**src/rtl/apb_pkg.sv**
```systemverilog
// Shared types and default widths for the APB master arbiter.
// State encoding for the APB phase machine.
package apb_pkg;

    typedef enum logic [1:0] {
        APB_IDLE,
        APB_SETUP,
        APB_ACCESS
    } apb_state_e;

    localparam int APB_N_DEF       = 2;
    localparam int APB_AW_DEF      = 2;
    localparam int APB_DW_DEF      = 2;
    localparam int APB_TIMEOUT_DEF = 16;

endpackage

```
**src/rtl/rr_arbiter.sv**
```systemverilog
// Round-robin arbiter: one-hot grant, search starts one past last winner.
// Pointer holds the first index to consider and moves only on advance.
module rr_arbiter #(
    parameter int N = 2
) (
    input  logic         pclk,
    input  logic         preset_n,
    input  logic [N-1:0] req,
    input  logic         advance,
    output logic [N-1:0] grant
);

    localparam int PW = (N > 1) ? $clog2(N) : 1;

    logic [PW-1:0] ptr_q, ptr_d;
    logic [N-1:0]  hi;
    logic [N-1:0]  src;

    // Prefer requesters at or above the pointer, else wrap to the lowest.
    always_comb begin
        hi = '0;
        for (int k = 0; k < N; k++) begin
            hi[k] = req[k] && (k >= int'(ptr_q));
        end
        src   = (|hi) ? hi : req;
        grant = '0;
        ptr_d = ptr_q;
        for (int k = N - 1; k >= 0; k--) begin
            if (src[k]) begin
                grant    = '0;
                grant[k] = 1'b1;
                ptr_d    = (k == N - 1) ? '0 : PW'(k + 1);
            end
        end
    end

    // Pointer register, requester 0 first after reset.
    always_ff @(posedge pclk or negedge preset_n) begin
        if (!preset_n) begin
            ptr_q <= '0;
        end else if (advance) begin
            ptr_q <= ptr_d;
        end
    end

endmodule

```
**src/rtl/apb_master_arbiter.sv**
```systemverilog
// APB master shared among N requesters with round-robin grant,
// SETUP/ACCESS sequencing, wait-state timeout and per-requester response.
module apb_master_arbiter
    import apb_pkg::*;
#(
    parameter int N       = APB_N_DEF,
    parameter int AW      = APB_AW_DEF,
    parameter int DW      = APB_DW_DEF,
    parameter int TIMEOUT = APB_TIMEOUT_DEF
) (
    input  logic            pclk,
    input  logic            preset_n,
    input  logic [N-1:0]    req_valid,
    input  logic [N-1:0]    req_write,
    input  logic [N*AW-1:0] req_addr,
    input  logic [N*DW-1:0] req_wdata,
    output logic [N-1:0]    req_ready,
    output logic [N-1:0]    rsp_valid,
    output logic [DW-1:0]   rsp_rdata,
    output logic            rsp_error,
    output logic [AW-1:0]   paddr,
    output logic [DW-1:0]   pwdata,
    output logic            pwrite,
    output logic            pselx,
    output logic            penable,
    input  logic [DW-1:0]   prdata,
    input  logic            pready,
    input  logic            pslave_error,
    output logic            busy
);

    localparam int CW = (TIMEOUT > 0) ? $clog2(TIMEOUT + 1) : 1;
    localparam logic [CW-1:0] TO_V = CW'(TIMEOUT);

    apb_state_e    state_q;
    logic [CW-1:0] wait_q;
    logic [N-1:0]  owner_q;
    logic [AW-1:0] paddr_q;
    logic [DW-1:0] pwdata_q;
    logic          pwrite_q, pselx_q, penable_q;
    logic [N-1:0]  rsp_valid_q;
    logic [DW-1:0] rsp_rdata_q;
    logic          rsp_error_q;

    logic [N-1:0]  arb_req, grant;
    logic [AW-1:0] sel_addr;
    logic [DW-1:0] sel_wdata;
    logic          sel_write;
    logic          done, abort, open;

    assign done  = (state_q == APB_ACCESS) && pready;
    assign abort = (TIMEOUT != 0) && (state_q == APB_ACCESS) && !pready
                   && ((wait_q + CW'(1)) == TO_V);
    assign open  = (state_q == APB_IDLE) || done;

    assign arb_req   = open ? req_valid : '0;
    assign req_ready = grant;

    rr_arbiter #(.N(N)) u_arb (
        .pclk     (pclk),
        .preset_n (preset_n),
        .req      (arb_req),
        .advance  (|grant),
        .grant    (grant)
    );

    // Select the winner's request fields from the flattened inputs.
    always_comb begin
        sel_addr  = '0;
        sel_wdata = '0;
        sel_write = 1'b0;
        for (int k = 0; k < N; k++) begin
            if (grant[k]) begin
                sel_addr  = req_addr[k*AW +: AW];
                sel_wdata = req_wdata[k*DW +: DW];
                sel_write = req_write[k];
            end
        end
    end

    // Phase machine, wait counter, latched transfer and response pulse.
    always_ff @(posedge pclk or negedge preset_n) begin
        if (!preset_n) begin
            state_q     <= APB_IDLE;
            wait_q      <= '0;
            owner_q     <= '0;
            paddr_q     <= '0;
            pwdata_q    <= '0;
            pwrite_q    <= 1'b0;
            pselx_q     <= 1'b0;
            penable_q   <= 1'b0;
            rsp_valid_q <= '0;
            rsp_rdata_q <= '0;
            rsp_error_q <= 1'b0;
        end else begin
            rsp_valid_q <= '0;
            if (|grant) begin
                owner_q  <= grant;
                paddr_q  <= sel_addr;
                pwdata_q <= sel_wdata;
                pwrite_q <= sel_write;
            end
            unique case (state_q)
                APB_IDLE: begin
                    if (|grant) begin
                        state_q   <= APB_SETUP;
                        pselx_q   <= 1'b1;
                        penable_q <= 1'b0;
                    end
                end
                APB_SETUP: begin
                    state_q   <= APB_ACCESS;
                    penable_q <= 1'b1;
                    wait_q    <= '0;
                end
                APB_ACCESS: begin
                    if (pready) begin
                        rsp_valid_q <= owner_q;
                        rsp_rdata_q <= pwrite_q ? '0 : prdata;
                        rsp_error_q <= pslave_error;
                        wait_q      <= '0;
                        penable_q   <= 1'b0;
                        if (|grant) begin
                            state_q <= APB_SETUP;
                            pselx_q <= 1'b1;
                        end else begin
                            state_q <= APB_IDLE;
                            pselx_q <= 1'b0;
                        end
                    end else if (abort) begin
                        rsp_valid_q <= owner_q;
                        rsp_rdata_q <= '0;
                        rsp_error_q <= 1'b1;
                        wait_q      <= '0;
                        state_q     <= APB_IDLE;
                        pselx_q     <= 1'b0;
                        penable_q   <= 1'b0;
                    end else begin
                        wait_q <= wait_q + CW'(1);
                    end
                end
                default: state_q <= APB_IDLE;
            endcase
        end
    end

    assign paddr     = paddr_q;
    assign pwdata    = pwdata_q;
    assign pwrite    = pwrite_q;
    assign pselx     = pselx_q;
    assign penable   = penable_q;
    assign rsp_valid = rsp_valid_q;
    assign rsp_rdata = rsp_rdata_q;
    assign rsp_error = rsp_error_q;
    assign busy      = (state_q != APB_IDLE);

endmodule

```
**config.mk**
```make
export PLATFORM = asap7
export DESIGN_NAME = apb_master_arbiter
export DESIGN_NICKNAME = d
export VERILOG_FILES = /design/src/rtl/apb_pkg.sv /design/src/rtl/rr_arbiter.sv /design/src/rtl/apb_master_arbiter.sv
export SDC_FILE = /design/constraint.sdc
export NUM_CORES = 1
export LEC_CHECK = 0
export ABC_AREA = 0
export BUFFER_PORTS_ARGS = -buffer_cell BUFx4_ASAP7_75t_R
export CORE_MARGIN = 1.2
export CORE_UTILIZATION = 45
export CORNER = WC
export DETAILED_ROUTE_END_ITERATION = 6
export HOLD_SLACK_MARGIN = 3.0
export PLACE_DENSITY = 0.72
export SLEW_MARGIN = 10
export SYNTH_ARGS = -nofsm -noshare
export SYNTH_HDL_FRONTEND = slang
export SYNTH_SLANG_ARGS = --single-unit
```
**constraint.sdc**
```tcl
# times in ps, capacitances in fF
create_clock -name pclk -period 410 [get_ports pclk]
set_input_delay 82 -clock pclk [delete_from_list [all_inputs] [get_ports pclk]]
set_output_delay 82 -clock pclk [all_outputs]
set_load 2 [all_outputs]
```
; Word level (Yosys, flattened, before mapping)
; Cells that the tools add are included.
[totals]
reg_bits = 22
in_bits = 18
[op_classes]
n_addsub = 1
n_lt_le_gt_ge = 1
reduce_logical = 20
eq_ne = 5
mux = 35
[op_table]
columns = cell, count
row1 = $mux 2, 15
row2 = $mux 1, 14
row3 = $mux 5, 2
row4 = $pmux 5 s2, 1
row5 = $reduce_bool 2->1, 5
row6 = $pmux 2 s3, 1
row7 = $reduce_and 2->1, 3
row8 = $reduce_and 3->1, 2
row9 = $add 5x1->5 const B, 1
row10 = $eq 5x5->1 const B, 1
row11 = $logic_and 1x1->1, 4
row12 = $reduce_or 2->1, 2
row13 = $ne 3x3->1 const B, 1
row14 = $pmux 1 s3, 1
row15 = $reduce_bool 3->1, 1
row16 = $eq 2x1->1 const B, 1
row17 = $eq 2x2->1 const B, 1
row18 = $logic_not 2->1, 1
row19 = $ne 2x1->1 const B, 1
row20 = $pmux 1 s2, 1
row21 = $ge 1x1->1 const A, 1
row22 = $logic_not 1->1, 1
row23 = $logic_or 1x1->1, 1

; Logic depth before layout (Yosys ltp)
; Gate-level depths: netlist (run 1).
[logic_depth]
word_depth = 12
ltp_mapped = 7

; Cells and area by module
; From an unflattened synthesis (run 1), not the netlist that was laid out.
[unflattened]
hier_cells = 125
hier_area_um2 = 17.029
[by_module_without_submodules]
columns = mod, cells_per_inst, seq_area_each_um2, instances, area_each_um2
row1 = apb_master_arbiter, 116, 7.961, 1, 15.980
row2 = rr_arbiter, 9, 0.379, 1, 1.050

; Worst setup path before layout (run 1)
; OpenSTA, ideal clock, no wires.
[synth_path]
path_type = register to register
startpoint = register wait_q[1]
endpoint = register penable_q, in the netlist penable
required_time_ps = 399.4
setup_slack_ps = 27.2
arrival_ps = 372.3
n_path_buf = 1
path_stages_with_launch = 6
setup_ps = 10.6
synth_period_minus_slack_ps = 382.8
cell_sequence = DFFASRHQNx1 -> OR4x1 -> OA21x2 -> OR3x2 -> OA211x2 -> BUFx6f
[synth_between]
elab_chain_len = 5
[synth_rtl]
columns = item, line
row1 = start: declaration, apb_master_arbiter.sv:36  ; logic [CW-1:0] wait_q;
row2 = start signal: assignment, apb_master_arbiter.sv:139  ; wait_q <= wait_q + CW'(1);
row3 = $add 5x1->5, apb_master_arbiter.sv:53  ; && ((wait_q + CW'(1)) == TO_V);
row4 = $eq 5x5->1, apb_master_arbiter.sv:53
row5 = $logic_and 1x1->1, apb_master_arbiter.sv:53
row6 = $ne 3x3->1 (no source line), n/a
row7 = $reduce_and 3->1 (no source line), n/a
row8 = end signal: assignment, apb_master_arbiter.sv:91  ; penable_q <= 1'b0;
row9 = end signal: assignment, apb_master_arbiter.sv:108  ; penable_q <= 1'b0;
row10 = end signal: assignment, apb_master_arbiter.sv:113  ; penable_q <= 1'b1;
row11 = end: declaration, apb_master_arbiter.sv:40  ; logic pwrite_q, pselx_q, penable_q;
; No other way between the ends.
; A chain may end at the register's enable or synchronous reset.

; Worst setup path after layout (run 1)
[layout_path]
startpoint = register state_q[1]
endpoint = output req_ready[1]
[layout_between]
elab_chain_len = 8
[layout_rtl]
columns = item, line
row1 = start: declaration, apb_master_arbiter.sv:35  ; apb_state_e state_q;
row2 = start signal: assignment, apb_master_arbiter.sv:84  ; state_q <= APB_IDLE;
row3 = start signal: assignment, apb_master_arbiter.sv:106  ; state_q <= APB_SETUP;
row4 = start signal: assignment, apb_master_arbiter.sv:112  ; state_q <= APB_ACCESS;
row5 = $eq 2x2->1, apb_master_arbiter.sv:51  ; assign done = (state_q == APB_ACCESS) && pready;
row6 = $logic_and 1x1->1, apb_master_arbiter.sv:51
row7 = $logic_or 1x1->1 *, apb_master_arbiter.sv:54  ; assign open = (state_q == APB_IDLE) || done;
row8 = $mux 2 *, apb_master_arbiter.sv:56  ; assign arb_req = open ? req_valid : '0;
row9 = $logic_and 1x1->1, rr_arbiter.sv:23  ; hi[k] = req[k] && (k >= int'(ptr_q));
row10 = $reduce_or 2->1, rr_arbiter.sv:25  ; src = (|hi) ? hi : req;
row11 = $mux 1, rr_arbiter.sv:25
row12 = $mux 2 *, rr_arbiter.sv:29  ; if (src[k]) begin
row13 = end: declaration, apb_master_arbiter.sv:17  ; output logic [N-1:0] req_ready,
; Every way passes the cells marked *; elsewhere a longest branch is shown, timed or not.

==> run summary, run 1 <==
The highest net fanout along the worst path is 4. STA puts the critical path data required time at 328 ps. The M4 capacity usage during global routing came out at roughly 2.7%. The post-detailed-placement cell area is 20.5 sq um. For this design, the sink count on the clock tree is 21. The cell count after synthesis came out at 108. In this run the tool buffered the top-level ports with 32 buffer cells. The final hold violation count came to 0.

The global-route layer with the greatest usage is M2. Using the TritonRoute via totals, the vias-per-cell ratio works out to between 5 and 6. The number of levels the H-tree was split into is 1. The layout filler cell count is between 150 and 200. Across the routed clock network, the largest skew measured is 6.02 ps.

33 I/O pins were placed. Setup violations remaining at the end of the flow were counted as 0. The largest net degree at the start of global routing came out at 22. The mean routed wirelength per cell is about 1.4 um. The share of synthesized registers carrying an async set or reset is 100%.

The library cell used most frequently in the layout, excluding fill and tap cells, is BUFx4. The global-route wire length before repair is 490 um. The launching element type of the critical path is a register.

The fraction of post-synthesis cell area in the top cell type by area came out at 51.6%. The critical path data arrival time came out at 323 ps. The global routing usage on M2 is 11.7%. The power density over the cells is 9880 nW/um^2. The count of nets after finishing is 184. Once the floorplan was initialized, standard cells occupied 47.1% of the core. The final count of pins violating max slew came out at 0. The mean cell area of the mapped netlist is 0.143 sq um. Summing all multi-input logic gate instances after layout gives 5.69 sq um.

In the final layout, the share of cells above drive strength 1 is approximately 39%. The antenna cell count is 0. The buffering stage count on the worst path with inverters included came out at 1. The cell type of the slowest stage on the worst timing path is DFFASRHQNx1. The delay of the slowest cell on the worst path came out at 101 ps. The clock passes through at most 2 buffers.

Grouping stages by cell kind, the critical path spends the most delay in flip-flops. The routed layout has around 1200 vias. The actual transition at the worst max-transition pin came out at 77.1 ps. The DRC violations left came out at 0. After synthesis the netlist holds a flip-flop and latch count of 21. Clock tree synthesis selected as its root buffer the cell BUFx2. The top cell types in the final layout, fill and taps aside, are BUFx4, INVx1, DFFASRHQNx1, TIEHIx1, BUFx2. The signal on the critical path passes through OA21x2, NAND2x1, AOI21x1, BUFx4.

Counting distinct cell types in the post-synthesis netlist gives 26. The total power after layout is 0.000208 W. The highest clock rate came out at about 2500 MHz.

The final non-filler cell area came out at 21.1 sq um. From bottom edge to top edge, the die measures 8.26 um. The clock period minus final worst setup slack came out at ~400 ps.

The worst setup path is of the reg2out kind. The register clock-pin slew on the reported worst setup and hold paths came out at 51 ps. The area growth from synthesis to final layout is 36.7%. The register-to-register path setup slack came out at ~38 ps. The maximum VDD drop came out at 6.66 mV. The detailed placement HPWL came out at 239 um. The number of cells on the critical path is 4.

The routability-driven placement congestion ratio is 0.485. The fraction of the yosys area taken by sequential cells came out at between 50 and 60%. The total overflow left after global routing is 0. For this run, the number of Yosys warnings is 1. The total global routing track utilization came out at 5.53%. The mapped netlist covers approximately 15 sq um. The footprint of the flip-flops and latches is around 8 sq um. The M3 layer usage reported by global route came out at around 11%. The post-synthesis cell type with the largest combined area is DFFASRHQNx1. The clock latency reported for the late side of the worst-skew pair is 67 ps. TritonCTS built the clock tree. The most frequently used flop master after synthesis is DFFASRHQNx1. The headroom to the max-slew limit is 75.9%. The flow ran to the end, and the final reports show no timing, DRC or antenna violations. The core occupancy in the finished layout is 64.4%. After synthesis, the cell types taking the most area are DFFASRHQNx1, INVx1, AO221x1.

The site row count is 21. Measured along the x axis, the die boundary spans 8.26 um. After floorplanning, the core was sized to cover 32.8 sq um. The first-iteration detailed-routing DRC count came out at 52. Setup repair after global routing could not meet its margin everywhere. In this run the static leakage power is 209 nW. Summed over all layers, the routed wires come to 299 um. The floorplan step defined a die boundary enclosing between 60 and 70 sq um. The pre-antenna-repair detailed-routing pass consisted of 4 iterations. The tightest min-delay check is of the in2async type. Setup total negative slack on the finished layout was measured at 0 ps.

The number of global-route vias before repair came to 1105. The count of nets left with antenna violations once routing finished came out at 0. Across the run, the number of max-cap violations was 0. The final cell count without fillers came out at 207. Counting tap cells, the placed design contains a total of 200 instances.

The share of the clock period used by the worst path after layout is a little over nine tenths. STA classifies the critical path endpoint as an output pin. The TritonCTS buffer count came out at 3.

The cell depth of the worst flop-to-flop path is 5.
## worst reg2reg max path: stages (launching register included)
cell         delay [ps]
DFFASRHQNx1         100
BUFx3                35
XNOR2x2              54
OR4x2                75
XOR2x2               53
AND3x1               36
## per-layer routing
metal,wire [um],vias to the layer above
M7,0,-
M2,121,644
M5,12,0
M1,-,444
M6,0,0
M3,137,59
M4,27,17
## Yosys cell counts, types with 3 or more instances
cell type / count
AO21x1: 8
NOR2x1: 3
AO221x1: 5
DFFASRHQNx1: 21
AND2x2: 6
INVx1: 24
AND3x1: 4
NAND2x1: 3
OR3x1: 3
BUFx2: 4
OA21x2: 4
OA211x2: 3
## cell type report
| type | instances | area share, % |
|---|---|---|
| multi-input cells | 54 | 26.9 |
| tie cells | 21 | 4.35 |
| inverters | 24 | 4.97 |
| flip-flops and latches | 21 | 37.7 |
| repair buffers | 41 | 18.9 |
| well taps | 42 | 5.80 |
| clock buffers | 4 | 1.38 |
## registers in the layout, indices dropped and copies added, names as in the netlist
register,count
u_arb.ptr_q,1
owner_q,1
wait_q,5
state_q,2
pwrite,1
pselx,1
rsp_rdata,2
pwdata,2
penable,1
paddr,2
rsp_error,1
rsp_valid,2
## through the flow
stage | setup slack, ps | hold slack (ps)
2_1_floorplan | 27.2 | 53.8
3_3_place_gp | 33.2 | 86.5
3_5_place_dp | 30.9 | 86.5
4_1_cts | 2.90 | 15.3
5_1_grt | -7.82 | 12.4
6_report | 5.42 | 15.1
## where the power goes
part	internal [W]	total (W)	switching [W]
registers	0.0000674	0.0000752	0.00000783
clock network	0.00000774	0.0000209	0.0000132
logic	0.0000583	0.000112	0.0000539
## final timing paths
kind | startpoint | endpoint
min | preset_n | wait_q[0]
min in group pclk | pslave_error | rsp_error
max | state_q[1] | req_ready[1]
max in group asynchronous | preset_n | penable
min reg2reg | owner_q[1] | owner_q[1]
max reg2reg | state_q[0] | wait_q[3]
## kinds of logic (layout without fill, tap and decap cells)
group                     Yosys count  count (layout)  share of synthesized area (%)
xor gates and xnor gates            2               2                           2.08
AOI/OAI and AO/OA                  27              27                           19.6
DFF                                21              21                           51.6
and+or+nand+nor                    25              25                           14.7
buffers and inverters              32              69                           11.7
other                               1              21                          0.283
## what timing repair did
item,in CTS,in global routing
endpoints found under the setup margin,2,3
resized for setup,1,4
pin swaps,1,1
endpoints found under the hold margin,0,0
hold buffers,0,0
setup buffers,3,0
No activity file was read; power rests on OpenSTA's default activity.
==> run 2: changes to the inputs <==
==> constraint.sdc (replaced) <==
# times in ps, capacitances in fF
create_clock -name pclk -period 410 [get_ports pclk]
set_input_delay 82 -clock pclk [delete_from_list [all_inputs] [get_ports pclk]]
set_output_delay 82 -clock pclk [all_outputs]
set_load 0.5 [all_outputs]
==> run 2 against run 1 <==
Fmax about the same. Core utilization grew 0.40 points. Sequential share of layout area fell by 0.23 points. Routed wire length is 0.33% lower. Worst setup slack is essentially flat. Non-clock buffer count decreased by 1. Critical path depth fell by 1. Critical path type unchanged. Largest power group unchanged.
==> run summary, run 2 (synthesis gave the netlist of run 1 again) <==
The repair_antennas step left the layout with diodes totalling 0. The wire length the detailed router placed on M2 is 109 um. Clock-pin slew was measured on the worst setup and hold paths at 56 ps. The count of nets left with antenna violations once routing finished came out at 0. The number of placed I/O pins is 33.

The delay of the slowest cell on the worst path came out at between 100 and 150 ps. The number of buffer cells added on primary ports is 32. The power density over the cells is 9710 nW/um^2. The top cell types in the final layout, fill and taps aside, are BUFx4, INVx1, DFFASRHQNx1, TIEHIx1, BUFx2. The overall via count from detail_route came out at about 1200.

The highest clock rate came out at 2470 MHz. The final count of pins violating max slew is 0. The mean routed wirelength per cell is ~1.4 um. Entering global routing, the biggest net connects 22 pins. The count of nets after finishing came out at 183. Leaving out fill and tap cells, the most frequent cell in the layout is BUFx4. The M3 wire length came out at 139 um.

The first-iteration detailed-routing DRC count came out at 78. The overflow left after global routing came out at 0. The clock skew came out at 6.96 ps. STA classifies the critical path endpoint as an output pin.

In the routed design, unresolved DRC markers number 0. The floorplan core area came out at 32.8 sq um. The clock latency reported for the late side of the worst-skew pair is 70 ps.

Among all stages on the critical path, the largest delay is contributed by DFFASRHQNx1. IR analysis of the VDD net gives a maximum drop of 6.36 mV. Setup repair after global routing could not meet its margin everywhere. The path class of the tightest hold or removal check is in2async. The clock period minus final worst setup slack came out at 405 ps.

STA classifies the critical path startpoint as a register. The number of global-route vias before repair is 1101. The initial cell density of the core is between 40 and 50%. The core occupancy in the finished layout came out at 64.8%. Global routing used 5.67% of the available tracks across all layers. Traced cell by cell, the critical path runs through OA21x2, OA211x2, BUFx6f. TritonCTS built the clock tree. The final-layout setup total negative slack came out at 0 ps.

The number of hold buffers added after cts is 0. Once layout is done, the placed cells without fillers occupy 21.2 sq um. The global-route wire length before repair came out at 488 um. Clock tree synthesis found a total of 21 sinks. The horizontal die dimension came out at roughly 8.3 um. The register with the highest flop count is wait_q.

The TritonCTS buffer count came out at 3. The die outline area came out at 68.2 sq um. The headroom to the max-slew limit is 73.7%. The M4 layer wire length in the routed design came out at 37 um.

The flip-flop count of the largest register after layout is 5. CTS built an H-tree with a depth of 1. The highest net fanout along the worst path is 4. The length of the first detailed-routing pass in iterations came out at 4. The share of post-route cells with drive strength above 1 is 39.0%. The routability-driven placement congestion ratio is 0.505. Once placement finished, the instance area stood at 20.3 sq um.

The critical path data arrival time is 323 ps. The reported leakage power came out at 213 nW. In the finished design, the share of the clock period the worst path needs comes to 98.7%.

At the worst endpoint, the required time is approximately 330 ps. In this run the core area contains 21 standard-cell rows. By startpoint and endpoint, the worst setup path is classified as reg2out. The routed via count divided by cell count came out at 5.59.

The final hold violation count came out at 0. The flow ran to the end, and the final reports show no timing, DRC or antenna violations. Power comes to 0.000206 W. The area growth from synthesis to final layout is 37.6%.

The maximum clock insertion buffer count is 2. The die is 8.26 um tall. Clock tree synthesis selected as its root buffer the cell BUFx2. Across the run, the number of max-cap violations was 0.

The overall routed net length came out at 298 um. The actual transition at the worst max-transition pin came out at 84.1 ps. The detailed placement HPWL came out at about 230 um.

The final setup violation count came out at 0. The buffering stage count on the worst path with inverters included is 1. The worst hold margin is approximately 12 ps. The kind of cell adding the most delay to the critical path is compound AO/OA/AOI/OAI gates.
[run 2: cell count changes in the layout (fill, tap and decap cells not counted), sizes merged]
| cell | before | now |
|---|---|---|
| BUF | 45 | 44 |
[run 2: path summary, 6_finish.rpt]
path,end,slack (ps),from,cells past startpoint
setup / recovery,req_ready[0],5,state_q[1],3
hold / removal,rsp_rdata[0],12,preset_n,1
setup reg to reg,wait_q[3],7,state_q[0],5
hold reg to reg,rsp_error,87,rsp_error,1
max in group asynchronous,pwdata[0],369,preset_n,1
min in group pclk,rsp_error,43,pslave_error,3
[run 2: power by group]
group          switching [W]  internal, W   total, W
registers         0.00000936    0.0000674  0.0000768
logic              0.0000439    0.0000574   0.000101
clock network      0.0000143    0.0000139  0.0000282
[run 2: stage by stage]
step	std cells	setup WS [ps]
2_1_floorplan	128	27.2
3_3_place_gp	198	35.9
3_5_place_dp	198	34.0
4_1_cts	205	-1.51
5_1_grt	206	-4.12
6_report	206	5.41
[run 2: per-layer routing]
layer | track usage, % | vias up | part of all wire (%)
M1 | - | 442 | -
M2 | 12.0 | 600 | 37
M3 | 11.0 | 95 | 47
M4 | 2.68 | 15 | 12
M5 | 2.28 | 0 | 4.0
M6 | 0 | 0 | 0
M7 | 0 | - | 0
[run 2: what timing repair did]
item,CTS,global route
setup buffers,4,1
endpoints found under the setup margin,2,4
gates resized for setup,0,6
pin swaps,2,3
[run 2: layout make-up]
class | instances | area (sq um)
Fill cell | 184 | 11.5
Sequential cell | 21 | 7.96
Multi-Input combinational cell | 54 | 5.74
Timing Repair Buffer | 40 | 3.92
Tap cell | 42 | 1.22
Inverter | 24 | 1.05
Tie cell | 21 | 0.919
Clock buffer | 4 | 0.423
==> run 3: changes to the inputs <==
- REMOVE_ABC_BUFFERS: default -> 1
==> run 3 against run 2 <==
First-iteration DRC count fell by 38%. Critical path depth did not move. Clock skew fell by 0.66 ps. Critical path type unchanged. Critical endpoint unchanged.
==> run summary, run 3 (synthesis gave the netlist of run 1 again) <==
The die outline area is ~68 sq um. The maximum clock insertion buffer count is 2. In the finished design, the share of the clock period the worst path needs comes to between 90% and 100%. The library cell used most frequently in the layout, excluding fill and tap cells, is BUFx4.

The worst path setup slack after routing came out at 6.46 ps. Fill cells in the final layout number 195. For this design, the sink count on the clock tree is 21. At the end of routability-driven placement, the weighted congestion stood at 0.479. Power spread over the standard cell area amounts to a little under 10000 nW/um^2. The most critical setup path has its startpoint at state_q[0]. The final count of pins violating max slew came to 0. On the critical path, the stage with the largest delay is an instance of DFFASRHQNx1. The number of global-route vias before repair came out at 1120. In the final layout, flip-flops and latches occupy around 8 sq um. The register clock-pin slew on the reported worst setup and hold paths came out at 55 ps. Leaving out fill and tap cells, the most frequent cells in the layout are BUFx4, INVx1, DFFASRHQNx1, TIEHIx1, BUFx2. The actual transition at the worst max-transition pin is 81.5 ps. Setup repair after global routing could not meet its margin everywhere. The detail route stage leaves a number of antenna-violating nets equal to 0.

STA puts the critical path data required time at 328 ps. The die is 8.26 um wide. The overall routed net length is 306 um. Hold repair after CTS inserted 0 buffers. Hold timing on the final database bottoms out at a slack of 9.78 ps. For this run, the detailed router's first-pass iteration total came to 4.

The clock arrives with 6.29 ps of skew. The switching share of power is 32.9%. The number of buffer cells added on primary ports came out at 32. The part of the power in the clock network is ~14%. The path class of the tightest hold or removal check is in2async. Entering global routing, the biggest net connects 22 pins. The antenna cell count is 0.

The net count of the finished layout is 185. The total power after layout is 0.000208 W. The total internal power is roughly 0.00014 W. The flow ran to the end, and the final reports show no timing, DRC or antenna violations. Counting flops per register, the top entry is wait_q. The flip-flop count of the largest register after layout is 5. The reported max-cap violation count came out at 0. The origin of the critical flop-to-flop path is state_q[0]. The mean routed wirelength per cell is 1.47 um. The later pin in the worst-skew pair is clocked with a latency of 70 ps. Timing analysis after detailed placement gives a worst setup slack of 34.3 ps. The site row count came out at 21. The overflow left after global routing is 0.

The initial utilization of the core area, before any placement, comes to 47.1%. The highest net fanout along the worst path is 4. The clock period minus final worst setup slack is 404 ps. The root buffer cell chosen for the clock tree is BUFx2. The area growth from synthesis to final layout came out at 38.5%. The final-layout setup total negative slack is 0 ps.

The clock tree from TritonCTS is built. 33 I/O pins were placed. For this run, design rule violations remaining after detail routing come to 0. CTS built an H-tree with a depth of 1.

STA classifies the critical path startpoint as a register. The routed via count divided by cell count came out at 5.61. Setup violations remaining at the end of the flow were counted as 0. The largest single stage delay on the critical path is 112 ps. The highest clock rate came out at 2480 MHz.

The final hold violation count came out at 0. The first global-routing pass estimated 499 um of wire. The area of combinational cells with multiple inputs is 5.74 sq um. The HPWL after detailed placement is 239 um. In this run the static leakage power is 214 nW.

The share of total power in combinational logic came out at approximately 49%. Data arrives at the worst endpoint at 322 ps. The height of the die came out at roughly 8.3 um. The headroom to the max-slew limit came out at 74.5%. The net switching power of the design is 0.0000684 W. The first-iteration detailed-routing DRC count is 48. The maximum VDD drop came out at 6.57 mV. The overall via count from detail_route is around 1200. The share of post-route cells with drive strength above 1 came out at 39.8%. TritonCTS created 3 clock buffers. The floorplan core area came out at 32.8 sq um. Cells fill 65.3% of the core in the end. STA classifies the critical path endpoint as an output pin. By startpoint and endpoint, the worst setup path is classified as reg2out. The sequential cell fraction of total power came out at 37.0%.

Across every metal layer, demand over resource in global routing totals 5.80%. Traced cell by cell, the critical path runs through OA21x2, OA211x2, BUFx6f.
[run 3: cell types whose count changed in the layout (fill, tap and decap cells not counted), sizes merged]
cell and delta:
BUF +2
[run 3: final timing paths]
path / end / cells past startpoint / slack, ps
worst max-delay path: req_ready[0] / 3 / 6
worst min-delay path: rsp_valid[0] / 1 / 10
worst max register to register: wait_q[3] / 5 / 23
worst min register to register: rsp_error / 1 / 85
max in group asynchronous: wait_q[2] / 1 / 368
min in group pclk: rsp_error / 3 / 41
[run 3: power by group through the flow]
stage	clock [W]	sequential, W	combinational (W)
2_1_floorplan	0	0.0000828	0.0000508
3_3_place_gp	0	0.0000786	0.0000946
3_5_place_dp	0	0.0000791	0.0000956
4_1_cts	0.0000291	0.0000772	0.0000985
5_1_grt	0.0000308	0.0000784	0.000109
6_report	0.0000283	0.0000771	0.000103
[run 3: metrics by stage]
| stage | cells | instance area [sq um] |
|---|---|---|
| global route | 208 | 21.4 |
| floorplan | 120 | 15.6 |
| detailed placement | 199 | 20.4 |
| CTS | 205 | 21.0 |
| global placement | 199 | 20.4 |
| finish | 208 | 21.4 |
[run 3: repair_timing]
item	in CTS	in global routing
endpoints found under the hold margin	0	0
setup buffers	2	3
setup endpoints to repair	2	3
gates resized for setup	1	5
pin swaps	1	1
[run 3: cell type report]
cell class	instances	share of cell area, %
Sequential cell	21	37.2
Multi-Input combinational cell	54	26.9
Timing Repair Buffer	42	19.0
Tap cell	42	5.73
Inverter	24	4.91
Tie cell	21	4.29
Clock buffer	4	1.98
[run 3: critical path: cells and delay by family (launching register included)]
kind / cells / cell delay, ps
AOI/OAI and AO/OA: 2 / 110
buffers and inverters: 1 / 29
DFF: 1 / 112
[run 3: routing by layer]
layer	vias to the layer above	routed length (um)	GRT usage, %	part of all wire, %
M1	446	-	-	-
M2	632	111	11.9	36
M3	72	145	11.3	47
M4	16	33	2.68	11
M5	0	15	2.78	4.9
M6	0	0	0	0
M7	-	0	0	0
